$ cat config.mk
export PLATFORM = ihp-sg13g2
export DESIGN_NAME = keypad_encoder_fifo
export DESIGN_NICKNAME = d
export VERILOG_FILES = /design/src/rtl/keypad_encoder_fifo.sv
export SDC_FILE = /design/constraint.sdc
export NUM_CORES = 1
export LEC_CHECK = 0
export BUFFER_PORTS_ARGS = -buffer_cell sg13g2_buf_4
export CAP_MARGIN = 20
export CORE_MARGIN = 20
export CORE_UTILIZATION = 50
export CTS_CLUSTER_DIAMETER = 100
export DETAILED_ROUTE_END_ITERATION = 6
export PLACE_DENSITY = 0.71
export SETUP_SLACK_MARGIN = 0.02
export SLEW_MARGIN = 0
export SYNTH_ARGS = -nofsm -noshare
export SYNTH_HDL_FRONTEND = slang
export SYNTH_SLANG_ARGS = --single-unit
$ cat constraint.sdc
create_clock -name clk -period 5.1 [get_ports clk]
set_clock_uncertainty 0.2 [all_clocks]
set_input_delay 1.02 -clock clk [delete_from_list [all_inputs] [get_ports clk]]
set_output_delay 1.02 -clock clk [all_outputs]
set_load 0.005 [all_outputs]
$ cat src/rtl/keypad_encoder_fifo.sv
// Debounced one-hot keypad encoder feeding a small ready/valid code FIFO.
// Rejects multi-key chords, debounces releases and flags presses dropped on a full queue.
module keypad_encoder_fifo #(
   parameter int NUM_KEYS        = 10,
   parameter int CODE_W          = 4,
   parameter int DEBOUNCE_CYCLES = 4,
   parameter int FIFO_DEPTH      = 4
) (
   input  logic                        clk,
   input  logic                        resetn,
   input  logic                        enablen,
   input  logic [NUM_KEYS-1:0]         key,
   input  logic                        rd_ready,
   output logic [CODE_W-1:0]           rd_code,
   output logic                        rd_valid,
   output logic [$clog2(FIFO_DEPTH):0] fifo_count,
   output logic                        press_pulse,
   output logic                        multi_key,
   output logic                        overflow,
   output logic                        key_held
);
   localparam int AW = $clog2(FIFO_DEPTH);
   localparam int CW = $clog2(DEBOUNCE_CYCLES + 1);
   localparam logic [CW-1:0] CNT_ZERO   = {CW{1'b0}};
   localparam logic [CW-1:0] CNT_ONE    = CW'(1);
   localparam logic [CW-1:0] CNT_DONE   = CW'(DEBOUNCE_CYCLES);
   localparam logic [AW:0]   FULL_COUNT = (AW + 1)'(FIFO_DEPTH);
   localparam logic [NUM_KEYS-1:0] NO_KEY = {NUM_KEYS{1'b0}};

   typedef enum logic [1:0] {
      IDLE     = 2'd0,
      DEBOUNCE = 2'd1,
      HELD     = 2'd2,
      RELEASE  = 2'd3
   } state_t;

   // More than one bit set in the captured key vector.
   function automatic logic multi_hot(input logic [NUM_KEYS-1:0] v);
      logic seen;
      logic multi;
      seen  = 1'b0;
      multi = 1'b0;
      for (int i = 0; i < NUM_KEYS; i++) begin
         multi = multi | (seen & v[i]);
         seen  = seen | v[i];
      end
      return multi;
   endfunction

   function automatic logic [CODE_W-1:0] encode(input logic [NUM_KEYS-1:0] v);
      logic [CODE_W-1:0] code;
      code = {CODE_W{1'b0}};
      for (int i = 0; i < NUM_KEYS; i++) begin
         code = code | (v[i] ? CODE_W'(i) : {CODE_W{1'b0}});
      end
      return code;
   endfunction

   logic [NUM_KEYS-1:0] key_meta_r;
   logic [NUM_KEYS-1:0] ks_r;
   state_t              state_r;
   state_t              state_s;
   logic [CW-1:0]       cnt_r;
   logic [CW-1:0]       cnt_s;
   logic [NUM_KEYS-1:0] cap_r;
   logic [NUM_KEYS-1:0] cap_s;
   logic                accept_s;
   logic                is_multi_s;
   logic                full_s;
   logic                pop_s;
   logic                push_s;
   logic                drop_s;
   logic [CODE_W-1:0]   mem_r [FIFO_DEPTH];
   logic [AW-1:0]       wptr_r;
   logic [AW-1:0]       rptr_r;
   logic [AW:0]         count_r;
   logic                press_pulse_r;
   logic                multi_key_r;
   logic                overflow_r;
   logic                key_held_r;

   // Two-flop synchroniser for the asynchronous key levels.
   always_ff @(posedge clk) begin
      if (!resetn) begin
         key_meta_r <= NO_KEY;
         ks_r       <= NO_KEY;
      end else begin
         key_meta_r <= key;
         ks_r       <= key_meta_r;
      end
   end

   // Press/release debounce state register.
   always_ff @(posedge clk) begin
      if (!resetn) begin
         state_r <= IDLE;
         cnt_r   <= CNT_ZERO;
         cap_r   <= NO_KEY;
      end else begin
         state_r <= state_s;
         cnt_r   <= cnt_s;
         cap_r   <= cap_s;
      end
   end

   // Next-state logic; cnt counts identical samples including the first one.
   always_comb begin
      state_s  = state_r;
      cnt_s    = cnt_r;
      cap_s    = cap_r;
      accept_s = 1'b0;
      case (state_r)
         IDLE: begin
            if ((ks_r != NO_KEY) && !enablen) begin
               cap_s   = ks_r;
               cnt_s   = CNT_ONE;
               state_s = DEBOUNCE;
            end else begin
               state_s = IDLE;
            end
         end
         DEBOUNCE: begin
            if (enablen || (ks_r == NO_KEY)) begin
               cnt_s   = CNT_ZERO;
               state_s = IDLE;
            end else if (ks_r != cap_r) begin
               cap_s = ks_r;
               cnt_s = CNT_ONE;
            end else if ((cnt_r + CNT_ONE) == CNT_DONE) begin
               cnt_s    = CNT_DONE;
               accept_s = 1'b1;
               state_s  = HELD;
            end else begin
               cnt_s = cnt_r + CNT_ONE;
            end
         end
         HELD: begin
            if (ks_r == NO_KEY) begin
               cnt_s   = CNT_ONE;
               state_s = RELEASE;
            end else begin
               state_s = HELD;
            end
         end
         RELEASE: begin
            if (ks_r != NO_KEY) begin
               state_s = HELD;
            end else if ((cnt_r + CNT_ONE) == CNT_DONE) begin
               cnt_s   = CNT_ZERO;
               state_s = IDLE;
            end else begin
               cnt_s = cnt_r + CNT_ONE;
            end
         end
         default: begin
            cnt_s   = CNT_ZERO;
            state_s = IDLE;
         end
      endcase
   end

   // A same-cycle pop frees the slot a push into a full queue needs.
   assign is_multi_s = multi_hot(cap_r);
   assign full_s     = (count_r == FULL_COUNT);
   assign pop_s      = rd_valid & rd_ready;
   assign push_s     = accept_s & ~is_multi_s & (~full_s | pop_s);
   assign drop_s     = accept_s & ~is_multi_s & full_s & ~pop_s;

   // Circular code buffer with free-running wrap-around pointers.
   always_ff @(posedge clk) begin
      if (!resetn) begin
         wptr_r  <= {AW{1'b0}};
         rptr_r  <= {AW{1'b0}};
         count_r <= {(AW + 1){1'b0}};
         for (int i = 0; i < FIFO_DEPTH; i++) begin
            mem_r[i] <= {CODE_W{1'b0}};
         end
      end else begin
         if (push_s) begin
            mem_r[wptr_r] <= encode(cap_r);
            wptr_r        <= wptr_r + AW'(1);
         end
         if (pop_s) begin
            rptr_r <= rptr_r + AW'(1);
         end
         case ({push_s, pop_s})
            2'b10:   count_r <= count_r + (AW + 1)'(1);
            2'b01:   count_r <= count_r - (AW + 1)'(1);
            default: count_r <= count_r;
         endcase
      end
   end

   // Registered status pulses and flags.
   always_ff @(posedge clk) begin
      if (!resetn) begin
         press_pulse_r <= 1'b0;
         multi_key_r   <= 1'b0;
         overflow_r    <= 1'b0;
         key_held_r    <= 1'b0;
      end else begin
         press_pulse_r <= push_s;
         multi_key_r   <= accept_s & is_multi_s;
         overflow_r    <= overflow_r | drop_s;
         key_held_r    <= (state_s == HELD);
      end
   end

   assign rd_valid    = (count_r != {(AW + 1){1'b0}});
   assign rd_code     = rd_valid ? mem_r[rptr_r] : {CODE_W{1'b0}};
   assign fifo_count  = count_r;
   assign press_pulse = press_pulse_r;
   assign multi_key   = multi_key_r;
   assign overflow    = overflow_r;
   assign key_held    = key_held_r;

endmodule
==> impl_results.rst <==
.. list-table::
   :header-rows: 1

   * - Metric
     - Value
   * - Clock Tree Root
     - sg13g2_buf_4
   * - Top_reg_cell synth
     - sg13g2_dfrbpq_1
   * - Vias post-DR
     - 2202
   * - Count of instances resized after the clock tree is built
     - 0
   * - Result of the run
     - finished, violations left
   * - Setup Crit Path Kind
     - in -> reg
   * - Endpoint of the lowest-slack register-to-register path
     - fifo_count[2]
   * - Top library cells by usage in the layout, fill and taps aside
     - sg13g2_dfrbpq_1 (64), sg13g2_tiehi (64), sg13g2_and2_1 (35), sg13g2_nand2_1 (27), sg13g2_buf_4 (26)
   * - Number of antenna cells inserted
     - 0
   * - Proportion of synthesized chip area in sequential cells
     - 56.14%
   * - Pre-antenna DRT Iters
     - 4
   * - Clock tree from TritonCTS
     - done
   * - Number of nets in the layout
     - 423
   * - Worst setup path startpoint
     - enablen
   * - Violation count after the first detailed-route iteration
     - 129
   * - Worst supply voltage drop on vdd
     - 1.224 mV
   * - Global-route wire length before repair
     - 13260 um
   * - Minimum period implied by the final worst setup slack
     - 2498 ps
   * - Synthesis-to-finish area growth
     - 21.41%
   * - Leakage Power
     - 283.1 nW
   * - Total CTS buffers
     - 17
   * - Grt Metal4 use
     - 0%
   * - Critical-path maximum fanout
     - 8
   * - Sort of element at the start of the critical path
     - input pin
   * - Critical Path AT
     - 2500 ps
   * - Max-cap viol count
     - 0
   * - Capturing instance or port of the critical path
     - fifo_count[2]
   * - Count of final setup violators
     - 0
   * - Req. time, crit path
     - 5100 ps
   * - Kind of capture point of the worst setup path
     - flip-flop
   * - Max-slew headroom at the worst pin
     - 76.26%
   * - Violations in the final reports
     - max-fanout violations
   * - Total die area
     - 21220 um2
   * - Mean post-synth cell area
     - 18.43 um2
   * - Yosys warning total
     - 1
   * - Reg-to-reg critical path startpoint
     - cap_r[5]
   * - All-layer global routing usage
     - 5.539%
   * - Max Buffers Root-to-Sink
     - 2
   * - Number of max-fanout violations in the final report
     - 1
   * - Die height
     - 145.7 um
   * - Maximum number of pins on one net before global-route repair
     - 17
   * - Max Transition Viols Final
     - 0
   * - Non-Filler Instances
     - 407
   * - Share of the core filled with cells
     - 63.20%
   * - Post-route fraction of the period consumed by the critical path
     - 48.99%
   * - Gate count of the mapped netlist
     - 303
   * - Worst slack, placed
     - 2258 ps
   * - Setup bufs post-CTS
     - 0
   * - Cell Count Post-Placement
     - 390
   * - Metal2 layer usage reported by global route
     - 15.56%
   * - Worst Tran Pin Value
     - 595.2 ps
   * - Top-level port count
     - 26
   * - PwrDens
     - 164.1 nW/um2
   * - Summed instance area of the synthesized netlist
     - 5585 um2
   * - Total wire length after detailed routing
     - 8016 um
   * - Gpl congestion
     - 0.4799
   * - Setup TNS Final
     - 0 ps
   * - Starting Density
     - 52.05%
   * - Avg WL per Cell
     - 19.70 um
   * - Sum of overflow across all layers after global routing
     - 0
   * - Min-delay worst type
     - reg -> reg
   * - Number of remaining DRC errors
     - 0
   * - Source-to-sink clock delay at the later pin of the worst-skew pair
     - 330 ps
   * - Setup repair after global routing missed its margin
     - false
   * - Number of flip-flops and latches in the synthesized netlist
     - 64
   * - Worst-case register-to-register setup slack
     - 2790 ps
   * - Path depth of the worst reg2reg path
     - 9
   * - Worst path setup slack after routing
     - 2602 ps
   * - Fmax achieved
     - 400.2 MHz
   * - Antenna violation net count after detailed routing
     - 0
   * - CTS HTree Levels
     - 4
   * - Clk sinks
     - 64
   * - Post-detailed-placement half-perimeter wirelength
     - 6065 um
   * - Horizontal die dimension
     - 145.7 um
   * - Hold_buf cts
     - 0
   * - Core Area
     - 10730 um2
   * - Metal3 track demand over resource
     - 7.601%
   * - Clock-pin slew of the registers on the worst-case setup and hold paths
     - 30 ps
   * - Gr busiest metal
     - Metal2
   * - Site row count
     - 27
   * - Fraction of layout cells with a size suffix above 1
     - 11.30%
   * - Vias per std cell
     - 5.410
   * - Number of antenna violations at the first check in global routing
     - 0
   * - Port Buffer Count
     - 25
   * - Well-tap cell count
     - 0
   * - Vias in the first global route
     - 2166
   * - Unique cell type count in the Yosys netlist
     - 30
   * - Overall power after layout
     - 1.113 mW
   * - Number of endpoints with negative hold slack in the final report
     - 0
[layout make-up]
cell class / count / area [um2]
flip-flops and latches: 64 / 3135
clock buffers: 17 / 391.9
multi-input cells: 214 / 2277
repair buffers: 38 / 457.2
tie cells: 64 / 464.5
fillers: 538 / 3948
inverters: 10 / 54.43
[synthesized netlist by cell type (2+ instances only)]
| master | count | share of area (%) |
|---|---|---|
| sg13g2_nor4_1 | 9 | 1.8 |
| sg13g2_nor2_1 | 19 | 2.5 |
| sg13g2_a22oi_1 | 4 | 0.78 |
| sg13g2_a21o_1 | 4 | 0.91 |
| sg13g2_or2_1 | 3 | 0.49 |
| sg13g2_inv_1 | 10 | 0.97 |
| sg13g2_nand2b_1 | 20 | 3.2 |
| sg13g2_nand2_1 | 27 | 3.5 |
| sg13g2_buf_1 | 12 | 1.6 |
| sg13g2_xnor2_1 | 12 | 3.1 |
| sg13g2_nand4_1 | 5 | 0.97 |
| sg13g2_dfrbpq_1 | 64 | 56 |
| sg13g2_o21ai_1 | 4 | 0.65 |
| sg13g2_or3_1 | 2 | 0.45 |
| sg13g2_or4_1 | 2 | 0.52 |
| sg13g2_nand3_1 | 10 | 1.6 |
| sg13g2_a21oi_1 | 25 | 4.1 |
| sg13g2_nor4_2 | 4 | 1.6 |
| sg13g2_and2_1 | 35 | 5.7 |
| sg13g2_nor3_1 | 8 | 1.3 |
| sg13g2_mux4_1 | 4 | 2.7 |
| sg13g2_xor2_1 | 3 | 0.78 |
| sg13g2_mux2_1 | 10 | 3.2 |
[logic make-up after synthesis]
group / count (synthesis) / share of synthesized area [%]
and+or+nand+nor: 147 / 24.24
xor gates and xnor gates: 15 / 3.899
DFF: 64 / 56.14
muxes: 14 / 5.978
AOI/OAI and AO/OA: 38 / 6.658
buffers and inverters: 24 / 2.957
other: 1 / 0.1300
[registers in the layout, indices dropped and copies added, names as in the netlist, named ones only]
| name | cells |
|---|---|
| cap_r | 10 |
| cnt_r | 3 |
| fifo_count | 3 |
| key_held | 1 |
| key_meta_r | 10 |
| ks_r | 10 |
| mem_r | 16 |
| multi_key | 1 |
| overflow | 1 |
| press_pulse | 1 |
| rptr_r | 2 |
| state_r | 2 |
| wptr_r | 2 |
[metrics by stage]
step | area (um2) | hold slack [ps]
global route | 6780 | 67.02
detailed placement | 6389 | 51.65
CTS | 6780 | 60.70
global placement | 6389 | 51.21
finish | 6780 | 60.52
floorplan | 6042 | 49.03
[power breakdown]
part	internal [mW]	switching, mW
sequential	0.691	0.00590
clock	0.236	0.131
combinational	0.0221	0.0268
total	0.949	0.163
[worst max-delay path, cell delays in order]
cell            delay (ps)
sg13g2_buf_4            70
sg13g2_nor3_1          280
sg13g2_nand4_1         380
sg13g2_buf_1           210
sg13g2_buf_1           150
sg13g2_nor3_1          120
sg13g2_mux2_1          190
sg13g2_nor3_1           90
[worst min path at each step]
stage / startpoint / end / slack, ps / cells past startpoint
3_5_place_dp: key_meta_r[4] / ks_r[4] / 50 / 1
3_3_place_gp: key_meta_r[6] / ks_r[6] / 50 / 1
5_1_grt: key_meta_r[7] / ks_r[7] / 70 / 1
6_report: key_meta_r[0] / ks_r[0] / 60 / 1
4_1_cts: key_meta_r[4] / ks_r[4] / 60 / 1
2_1_floorplan: key_meta_r[0] / ks_r[0] / 50 / 1
[per-layer routing]
metal	routed length, um	vias to the layer above
Metal5	0	-
Metal1	-	1236
Metal3	3140	31
Metal4	154	0
Metal2	4721	935
(Power assumes the default switching activity.)
